[src/rtl/qconv_tile_scheduler.sv]
// ============================================================================
// qconv_tile_scheduler
//
// Sequences the tiled kn2row quantized-convolution datapath. A layer is walked
// as output-channel groups (outermost), tile rows, then tile columns
// (innermost). Every tile runs four phases in order, each started with a
// one-cycle go pulse and finished by a done pulse from the phase unit:
//   READ_INPUT -> READ_KERNEL -> CALC_MAC -> WRITE_OUTPUT
// READ_KERNEL is skipped while the kernel group already loaded is current.
//
// Ports
//   clk         clock
//   rstn        synchronous active-low reset
//   start       begin a layer (sampled only while idle)
//   out_h/w/c   layer output height / width / channels, latched on start
//   busy        high from the cycle after an accepted start through DONE
//   done        one-cycle pulse at the end of a layer
//   phase_go    one-hot go pulse: bit0 RD_IN, bit1 RD_K, bit2 MAC, bit3 WR
//   phase_done  per-phase completion pulses from the phase units
//   tile_row    tile origin row
//   tile_col    tile origin column
//   oc_base     first output channel of the current group
//   tile_vh     valid rows     = min(TILE_H, out_h - tile_row)
//   tile_vw     valid columns  = min(TILE_W, out_w - tile_col)
//   oc_valid    valid channels = min(OC_UNROLL, out_c - oc_base)
// ============================================================================
module qconv_tile_scheduler #(
    parameter int DIM_WIDTH = 32,
    parameter int TILE_H    = 32,
    parameter int TILE_W    = 32,
    parameter int OC_UNROLL = 8
) (
    input  logic                 clk,
    input  logic                 rstn,
    input  logic                 start,
    input  logic [DIM_WIDTH-1:0] out_h,
    input  logic [DIM_WIDTH-1:0] out_w,
    input  logic [DIM_WIDTH-1:0] out_c,
    output logic                 busy,
    output logic                 done,
    output logic [3:0]           phase_go,
    input  logic [3:0]           phase_done,
    output logic [DIM_WIDTH-1:0] tile_row,
    output logic [DIM_WIDTH-1:0] tile_col,
    output logic [DIM_WIDTH-1:0] oc_base,
    output logic [DIM_WIDTH-1:0] tile_vh,
    output logic [DIM_WIDTH-1:0] tile_vw,
    output logic [DIM_WIDTH-1:0] oc_valid
);

    // One extra bit so origin + step never wraps when compared to a dimension
    // close to the top of the DIM_WIDTH range.
    localparam int W1 = DIM_WIDTH + 1;

    localparam logic [W1-1:0] STEP_H = W1'(TILE_H);
    localparam logic [W1-1:0] STEP_W = W1'(TILE_W);
    localparam logic [W1-1:0] STEP_C = W1'(OC_UNROLL);

    typedef enum logic [2:0] {
        S_IDLE,
        S_RD_IN,
        S_RD_K,
        S_MAC,
        S_WR,
        S_ADV,
        S_DONE
    } state_t;

    state_t               state_q, state_d;
    logic                 fresh_q, fresh_d;   // first cycle of a phase state
    logic                 kernel_q, kernel_d; // kernel of current group loaded
    logic [DIM_WIDTH-1:0] cfg_h_q, cfg_h_d;
    logic [DIM_WIDTH-1:0] cfg_w_q, cfg_w_d;
    logic [DIM_WIDTH-1:0] cfg_c_q, cfg_c_d;
    logic [DIM_WIDTH-1:0] row_q, row_d;
    logic [DIM_WIDTH-1:0] col_q, col_d;
    logic [DIM_WIDTH-1:0] oc_q, oc_d;
    logic [DIM_WIDTH-1:0] vh_q, vh_d;
    logic [DIM_WIDTH-1:0] vw_q, vw_d;
    logic [DIM_WIDTH-1:0] ov_q, ov_d;
    logic                 ext_upd;

    logic [3:0]           phase_sel;
    logic                 accept;
    logic [W1-1:0]        col_n, row_n, oc_n;

    // Remaining extent from an origin, clamped to the tile step.
    function automatic logic [DIM_WIDTH-1:0] extent(
        input logic [W1-1:0]        lim,
        input logic [DIM_WIDTH-1:0] dim,
        input logic [DIM_WIDTH-1:0] org
    );
        logic [W1-1:0] rem;
        rem = {1'b0, dim} - {1'b0, org};
        return (rem < lim) ? rem[DIM_WIDTH-1:0] : lim[DIM_WIDTH-1:0];
    endfunction

    // Candidate next origins, evaluated at full width.
    assign col_n = {1'b0, col_q} + STEP_W;
    assign row_n = {1'b0, row_q} + STEP_H;
    assign oc_n  = {1'b0, oc_q}  + STEP_C;

    // Which phase_done bit belongs to the active state.
    always_comb begin
        phase_sel = 4'b0000;
        case (state_q)
            S_RD_IN: phase_sel = 4'b0001;
            S_RD_K:  phase_sel = 4'b0010;
            S_MAC:   phase_sel = 4'b0100;
            S_WR:    phase_sel = 4'b1000;
            default: phase_sel = 4'b0000;
        endcase
    end

    // A done arriving in the go cycle itself belongs to no request yet.
    assign accept = !fresh_q && |(phase_done & phase_sel);

    // NOTE: every variable written here gets a default first, so no path
    // leaves a value held and no latch is inferred.
    always_comb begin
        state_d  = state_q;
        kernel_d = kernel_q;
        cfg_h_d  = cfg_h_q;
        cfg_w_d  = cfg_w_q;
        cfg_c_d  = cfg_c_q;
        row_d    = row_q;
        col_d    = col_q;
        oc_d     = oc_q;
        ext_upd  = 1'b0;

        case (state_q)
            S_IDLE: begin
                if (start) begin
                    cfg_h_d  = out_h;
                    cfg_w_d  = out_w;
                    cfg_c_d  = out_c;
                    // A new layer restarts at group 0, which is never the
                    // group left in the kernel buffer by a previous layer.
                    kernel_d = 1'b0;
                    if (out_h == '0 || out_w == '0 || out_c == '0) begin
                        state_d = S_DONE;
                    end else begin
                        row_d   = '0;
                        col_d   = '0;
                        oc_d    = '0;
                        ext_upd = 1'b1;
                        state_d = S_RD_IN;
                    end
                end
            end
            S_RD_IN: begin
                if (accept) state_d = kernel_q ? S_MAC : S_RD_K;
            end
            S_RD_K: begin
                if (accept) begin
                    state_d  = S_MAC;
                    kernel_d = 1'b1;
                end
            end
            S_MAC: begin
                if (accept) state_d = S_WR;
            end
            S_WR: begin
                if (accept) state_d = S_ADV;
            end
            S_ADV: begin
                state_d = S_RD_IN;
                ext_upd = 1'b1;
                if (col_n < {1'b0, cfg_w_q}) begin
                    col_d = col_n[DIM_WIDTH-1:0];
                end else if (row_n < {1'b0, cfg_h_q}) begin
                    col_d = '0;
                    row_d = row_n[DIM_WIDTH-1:0];
                end else if (oc_n < {1'b0, cfg_c_q}) begin
                    col_d    = '0;
                    row_d    = '0;
                    oc_d     = oc_n[DIM_WIDTH-1:0];
                    kernel_d = 1'b0;
                end else begin
                    // Layer finished: origins and extents keep their last
                    // values so they never read as zero while busy.
                    state_d = S_DONE;
                    ext_upd = 1'b0;
                end
            end
            S_DONE: begin
                state_d = S_IDLE;
            end
            default: begin
                state_d = S_IDLE;
            end
        endcase

        vh_d = ext_upd ? extent(STEP_H, cfg_h_d, row_d) : vh_q;
        vw_d = ext_upd ? extent(STEP_W, cfg_w_d, col_d) : vw_q;
        ov_d = ext_upd ? extent(STEP_C, cfg_c_d, oc_d)  : ov_q;

        fresh_d = (state_d != state_q) &&
                  (state_d inside {S_RD_IN, S_RD_K, S_MAC, S_WR});
    end

    // NOTE: state registers use non-blocking assignments so every flop
    // samples the values from before this edge, independent of order.
    always_ff @(posedge clk) begin
        if (!rstn) begin
            state_q  <= S_IDLE;
            fresh_q  <= 1'b0;
            kernel_q <= 1'b0;
            cfg_h_q  <= '0;
            cfg_w_q  <= '0;
            cfg_c_q  <= '0;
            row_q    <= '0;
            col_q    <= '0;
            oc_q     <= '0;
            vh_q     <= '0;
            vw_q     <= '0;
            ov_q     <= '0;
        end else begin
            state_q  <= state_d;
            fresh_q  <= fresh_d;
            kernel_q <= kernel_d;
            cfg_h_q  <= cfg_h_d;
            cfg_w_q  <= cfg_w_d;
            cfg_c_q  <= cfg_c_d;
            row_q    <= row_d;
            col_q    <= col_d;
            oc_q     <= oc_d;
            vh_q     <= vh_d;
            vw_q     <= vw_d;
            ov_q     <= ov_d;
        end
    end

    assign busy     = (state_q != S_IDLE);
    assign done     = (state_q == S_DONE);
    assign phase_go = fresh_q ? phase_sel : 4'b0000;
    assign tile_row = row_q;
    assign tile_col = col_q;
    assign oc_base  = oc_q;
    assign tile_vh  = vh_q;
    assign tile_vw  = vw_q;
    assign oc_valid = ov_q;

endmodule

[config.mk]
export PLATFORM = asap7
export DESIGN_NAME = qconv_tile_scheduler
export DESIGN_NICKNAME = d
export VERILOG_FILES = /design/src/rtl/qconv_tile_scheduler.sv
export SDC_FILE = /design/constraint.sdc
export NUM_CORES = 1
export LEC_CHECK = 0
export ABC_AREA = 0
export BUFFER_PORTS_ARGS = -buffer_cell BUFx2_ASAP7_75t_R
export CAP_MARGIN = 20
export CORE_MARGIN = 1.5
export CORE_UTILIZATION = 53
export CORNER = TC
export CTS_BUF_LIST = BUFx4_ASAP7_75t_R
export DETAILED_ROUTE_END_ITERATION = 10
export PLACE_DENSITY = 0.81
export SKIP_CTS_REPAIR_TIMING = 1
export SYNTH_ARGS = -nofsm -noshare
export SYNTH_HDL_FRONTEND = slang
export SYNTH_SLANG_ARGS = --single-unit
[constraint.sdc]
# times in ps, capacitances in fF
create_clock -name clk -period 1830 [get_ports clk]
set_clock_uncertainty 5 [all_clocks]
set_input_delay 183 -clock clk [delete_from_list [all_inputs] [get_ports clk]]
set_output_delay 183 -clock clk [all_outputs]
set_load 5 [all_outputs]
After elaboration in Yosys (flattened, before gate mapping)
Index checks and enable logic that the tools add are counted.
W data, S select, Z words.
{ "totals": {"wordCells": 107, "in_bits": 103, "regBits": 293} }
{ "op_classes": {"mux": 52, "n_eq_ne": 16, "n_bitwise": 1, "order_cmp": 6, "add_sub_neg": 6, "n_reduce_logical": 14} }
{ "op_table": {"columns": ["op", "count"], "rows": [
  ["$mux W32", 24],
  ["$pmux W32 S2", 3],
  ["$lt A33 B32 Y1", 3],
  ["$sub A32 B32 Y33", 3],
  ["$logic_not A32 Y1", 3],
  ["$add A32 B6 Y33 const B", 2],
  ["$lt A33 B6 Y1 const B", 2],
  ["$add A32 B4 Y33 const B", 1],
  ["$lt A33 B4 Y1 const B", 1],
  ["$mux W3", 9],
  ["$pmux W3 S6", 1],
  ["$pmux W4 S4", 1],
  ["$eq A3 B2 Y1 const B", 4],
  ["$eq A3 B3 Y1 const B", 4],
  ["$mux W1", 11],
  ["$ne A2 B2 Y1 const B", 5],
  ["$eq A3 B1 Y1 const B", 2],
  ["$reduce_and A6 Y1", 1],
  ["$reduce_bool A3 Y1", 2],
  ["$and A4 B4 Y4", 1],
  ["$mux W4", 1],
  ["$reduce_bool A4 Y1", 1],
  ["$reduce_or A4 Y1", 1],
  ["$logic_not A3 Y1", 1],
  ["other kinds (6)", 8]
]} }

Logic depth before layout (Yosys ltp)
{ "logic_depth": {"depth_word": 10, "ltp_mapped": 32} }

Worst setup path after synthesis
Ideal clock, no wire load.
{ "synth_timing": {"kind": "register to register", "startpoint": "register row_q[7], in the netlist tile_row[7]", "endpoint": "register vh_q[0], in the netlist tile_vh[0]", "path_stages_with_launch": 30, "n_path_buf": 5, "synth_period_minus_slack_ps": 1013.2, "required_time_ps": 1804.9, "arrival_ps": 988.2, "setup_slack_ps": 816.8, "setup_ps": 20.1, "path_cell_list": "DFFHQNx1 > BUFx3 > OR5x1 > OR3x1 > BUFx3 > OR3x1 > BUFx3 > XNOR2x2 > AOI211x1 > OA22x2 > AO221x1 > OR4x1 > AND2x2 > AND4x1 > BUFx3 > BUFx2 > OR3x1 > NOR2x1 > FAx1 > AND2x2 > OR5x1 > AND5x1 > OA211x2 > OAI21x1 > AND2x2 > XNOR2x2 > OR5x1 > OR5x1 > NOR3x1 > AO21x1"} }
{ "synth_via": {"elab_chain_len": 8, "word_cells_on_any_way": 14, "classes_between": "add/sub (2); order compare (2); mux (10)"} }
{ "synth_rtl": {"columns": ["element", "line_no", "rtl"], "rows": [
  ["from (decl)", "75", "logic [DIM_WIDTH-1:0] row_q, row_d;"],
  ["from (signal assigned)", "225", "row_q <= row_d;"],
  ["$add A32 B6 Y33", "100", "assign row_n = {1'b0, row_q} + STEP_H;"],
  ["$lt A33 B32 Y1", "171", "end else if (row_n < {1'b0, cfg_h_q}) begin"],
  ["$mux W32", "171", null],
  ["$mux W32", "169", "if (col_n < {1'b0, cfg_w_q}) begin"],
  ["$pmux W32 S2", "131", "case (state_q)"],
  ["$sub A32 B32 Y33", "94", "rem = {1'b0, dim} - {1'b0, org};"],
  ["$lt A33 B6 Y1", "95", "return (rem < lim) ? rem[DIM_WIDTH-1:0] : lim[DIM_WIDTH-1:0];"],
  ["$mux W32", "95", null],
  ["to (signal assigned)", "228", "vh_q <= vh_d;"],
  ["to (decl)", "78", "logic [DIM_WIDTH-1:0] vh_q, vh_d;"]
]} }
Several ways; a longest one is shown, not always the timed one.
A chain may end at the register's enable or synchronous reset.

Final worst setup path
{ "layout_timing": {"startpoint": "register row_q[5], in the netlist tile_row[5]", "endpoint": "register vh_q[4], in the netlist tile_vh[4]"} }
{ "layout_via": {"elab_chain_len": 8, "word_cells_on_any_way": 14, "classes_between": "add/sub (2); order compare (2); mux (10)"} }
{ "layout_rtl": {"columns": ["element", "line_no"], "rows": [
  ["$add A32 B6 Y33 (*)", "100"],
  ["$lt A33 B32 Y1 (*)", "171"],
  ["$mux W32 (*)", "171"],
  ["$mux W32 (*)", "169"],
  ["$pmux W32 S2 (*)", "131"],
  ["named net row_d[1]", "75"],
  ["$sub A32 B32 Y33 (*)", "94"],
  ["$lt A33 B6 Y1", "95"],
  ["$mux W32 (*)", "95"]
]} }
Mark *: on every way through the listed nets, which the timed path passes. The rest lies on a longest branch.

==> out/results.tsv <==
stage	metric	value	unit
placed_design	gp_congestion	0.652	
worst_hold_path	hp-class	reg2reg	
logic_synthesis	async_flop_share	0	
detailed_routing	drt-vias-per-instance	8.68	
logic_synthesis	ys.flop_type	DFFHQNx1	
detailed_routing	wl_per_cell	2.83	um
logic_synthesis	synth-compound-area-share	0.291	
logic_synthesis	synth_area	351	um2
placed_design	dpl.hpwl	7570	um
finish	nFillCells	3680	
power_and_ir_drop	powerDensity	1370	nW/um2
power_and_ir_drop	ir_worst_vdd	505	uV
worst_setup_path	setup.worst_path.end	tile_vh[4]	
worst_setup_path	rr_endpoint	tile_vh[4]	
floorplan	die_x	28.7	um
detailed_routing	via_count	30000	
worst_setup_path	ff2ff_path_depth	23	
clocking	cts_root_buffer	BUFx4	
floorplan	dieArea	826	um2
detailed_routing	drt-total-wl	9770	um
clocking	cts_tree	done	
floorplan	coreArea	652	um2
placed_design	port_buffers	220	
timing	drv_slew	0	
timing	relSlewSlack	0.205	
global_route	grt_pass1_wl	14300	um
timing	timing_hold_violations_final	0	
logic_synthesis	ys_seq_area_frac	0.177	
clocking	htreeDepth	2	
clocking	cts.sinks	213	
logic_synthesis	synthSimpleGateAreaFrac	0.319	
global_route	gr-total-overflow	0	
power_and_ir_drop	p_leak	0.337	uW
detailed_routing	drtIter0Drc	747	
worst_setup_path	critical_path.max_fanout	41	
finish	area_growth	4.79	%
worst_setup_path	worstSetupStartpoint	tile_row[5]	
worst_setup_path	r2r_start	tile_row[5]	
worst_setup_path	cp-end-kind	flop	
finish	drive_gt1_frac	0.384	
logic_synthesis	yosys_warnings	1	
worst_setup_path	r2r_setup_slack	672	ps
timing	fin_crit_sh	0.633	
global_route	grt_pass1_vias	25900	
run_status	outcome	finished clean	
floorplan	io_pins	301	
clocking	cts_buffers	43	
timing	rsz0062_at_grt	no	
floorplan	rows	94	
floorplan	start_util	0.539	
worst_setup_path	worstSetupPathType	reg2reg	
clocking	clockBufferDepth	3	
logic_synthesis	yosys.area_share.adder	0.0328	
timing	worstMarginPinSlew	254	ps
clocking	clk_pin_slew	18	ps
finish	regArea	62.1	um2
detailed_routing	antenna_left	0	
floorplan	die_h	28.7	um
finish	fin_nets	3300	
timing	post-route-min-period	1158	ps
worst_hold_path	holdPathStages	1	
clocking	worst_skew_pair.late_latency	104	ps
finish	finish.instance_area	368	um2
timing	finalSetupViolCount	0	
worst_setup_path	critical_path_required	1913	ps
detailed_routing	firstDrtPassIters	4	
worst_setup_path	cp.arrival	1241	ps
job	drv_cap	0	
finish	multiInputGateArea	261	um2
timing	max_freq	863	MHz
logic_synthesis	synthXorXnorAreaFrac	0.100	
worst_setup_path	critPathLaunchType	flop	
logic_synthesis	synth_cells	3066	
global_route	grt_use_total	0.135	
logic_synthesis	synth_comb_area_leader	simple AND/OR/NAND/NOR gates	
finish	diodes	0	
worst_hold_path	hold_path.startpoint	tile_vw[5]	
logic_synthesis	syn_avg_cell_area	0.115	um2
timing	fin_tns_setup	0	ps
logic_synthesis	ys_types	53	
detailed_routing	drc	0	
logic_synthesis	synth_seq_cells	213	
global_route	grt_max_degree	133	
placed_design	dpl-instance-area	361	um2
==> synthesized netlist by cell type, types with 8 or more instances <==
cell type | n | area share
AO21x1 | 323 | 0.080
OA21x2 | 116 | 0.034
MAJx2 | 80 | 0.030
AND5x1 | 18 | 0.0060
OR5x1 | 32 | 0.011
AO211x2 | 14 | 0.0093
AOI21x1 | 76 | 0.025
OA211x2 | 69 | 0.023
AOI211x1 | 22 | 0.011
OR4x1 | 67 | 0.019
AO22x1 | 21 | 0.0078
OR2x2 | 60 | 0.015
OAI21x1 | 57 | 0.019
OA31x2 | 8 | 0.0050
AND4x1 | 46 | 0.013
AO32x1 | 40 | 0.013
NAND3x1 | 24 | 0.011
INVx1 | 227 | 0.028
DFFHQNx1 | 213 | 0.18
XOR2x2 | 60 | 0.027
AO221x1 | 39 | 0.016
AO31x2 | 8 | 0.0053
AOI22x1 | 27 | 0.011
OA22x2 | 12 | 0.0050
AOI221x1 | 18 | 0.010
NAND2x1 | 116 | 0.029
XNOR2x2 | 153 | 0.070
NOR3x1 | 18 | 0.0082
NOR2x1 | 194 | 0.048
OR3x1 | 109 | 0.027
BUFx3 | 29 | 0.0072
OAI22x1 | 11 | 0.0046
AND3x1 | 197 | 0.049
BUFx2 | 193 | 0.040
AND2x2 | 311 | 0.077
==> cells by family (layout without fill, tap and decap cells) <==
kind of cell,Yosys count,count (layout)
and+or+nand+nor,1202,1202
AOI/OAI and AO/OA,886,886
DFF,213,213
other,1,80
buffers and inverters,460,537
adders and majority gates,85,85
xor gates and xnor gates,219,219
==> flip-flops by register name, indices dropped and copies added, names as in the netlist <==
register / flops
cfg_c_q: 32
cfg_h_q: 32
cfg_w_q: 32
fresh_q: 1
kernel_q: 1
oc_base: 32
oc_valid: 4
state_q: 3
tile_col: 32
tile_row: 32
tile_vh: 6
tile_vw: 6
==> layout make-up <==
cell class	count	area share
Clock inverter	17	0.00277
Tie cell	80	0.00950
Tap cell	236	0.0187
Multi-Input combinational cell	2392	0.710
Sequential cell	213	0.169
Inverter	229	0.0274
Clock buffer	58	0.0161
Timing Repair Buffer	233	0.0472
==> how the worst min path moves through the flow <==
stage / endpoint
after floorplan: oc_valid[3]
after global routing: tile_vw[5]
after detailed placement: tile_vw[5]
after global placement: tile_vw[5]
after CTS: tile_vw[5]
final: tile_vw[5]
==> critical path, stage by stage (launching register included) <==
cell and delay (ps):
DFFHQNx1 85, OR5x1 102, OR3x1 82, OR3x1 65, XNOR2x2 39, AOI211x1 16
OA22x2 34, AO221x1 31, OR4x1 53, NAND2x2 41, OR4x2 90, AND3x1 52
FAx1 35, AND2x2 33, OR5x1 54, AND5x1 35, OA211x2 40, OAI21x1 18
AND2x2 25, XNOR2x2 34, OR5x1 44, OR5x1 50, NOR3x1 36, AO21x1 26
==> layer usage <==
metal / track usage / vias up / wire length, um
M1: - / 11100 / -
M2: 0.293 / 16000 / 3120
M3: 0.278 / 2589 / 4660
M4: 0.0494 / 389 / 1510
M5: 0.0369 / 12 / 450
M6: 0.000148 / 4 / 20
M7: 0.0000674 / - / 3
==> power breakdown <==
part	internal (uW)	switching (uW)	leakage (uW)
sequential	145	5.97	0.0471
combinational	113	121	0.282
clock	58.3	59.1	0.00784
==> placed cells by master (no fill, tap or decap), drive strengths merged, types with 111 or more instances in the layout <==
master | Yosys | final
AO21 | 328 | 328
BUF | 231 | 291
DFFHQN | 213 | 213
XNOR2 | 158 | 158
INV | 229 | 246
AND3 | 198 | 198
OA21 | 116 | 116
NOR2 | 194 | 194
OR3 | 111 | 111
AND2 | 311 | 311
NAND2 | 119 | 119
==> through the flow <==
stage	utilization	power, uW	hold slack [ps]	setup slack (ps)	cells
after global routing	0.564	517	68.5	638	3458
after global placement	0.554	386	64.5	691	3383
after CTS	0.564	500	64.4	681	3458
final	0.564	503	64.0	672	3458
after detailed placement	0.554	387	64.1	684	3383
after floorplan	-	364	53.7	817	3145
Note: power is estimated with default switching activity, not from simulation.
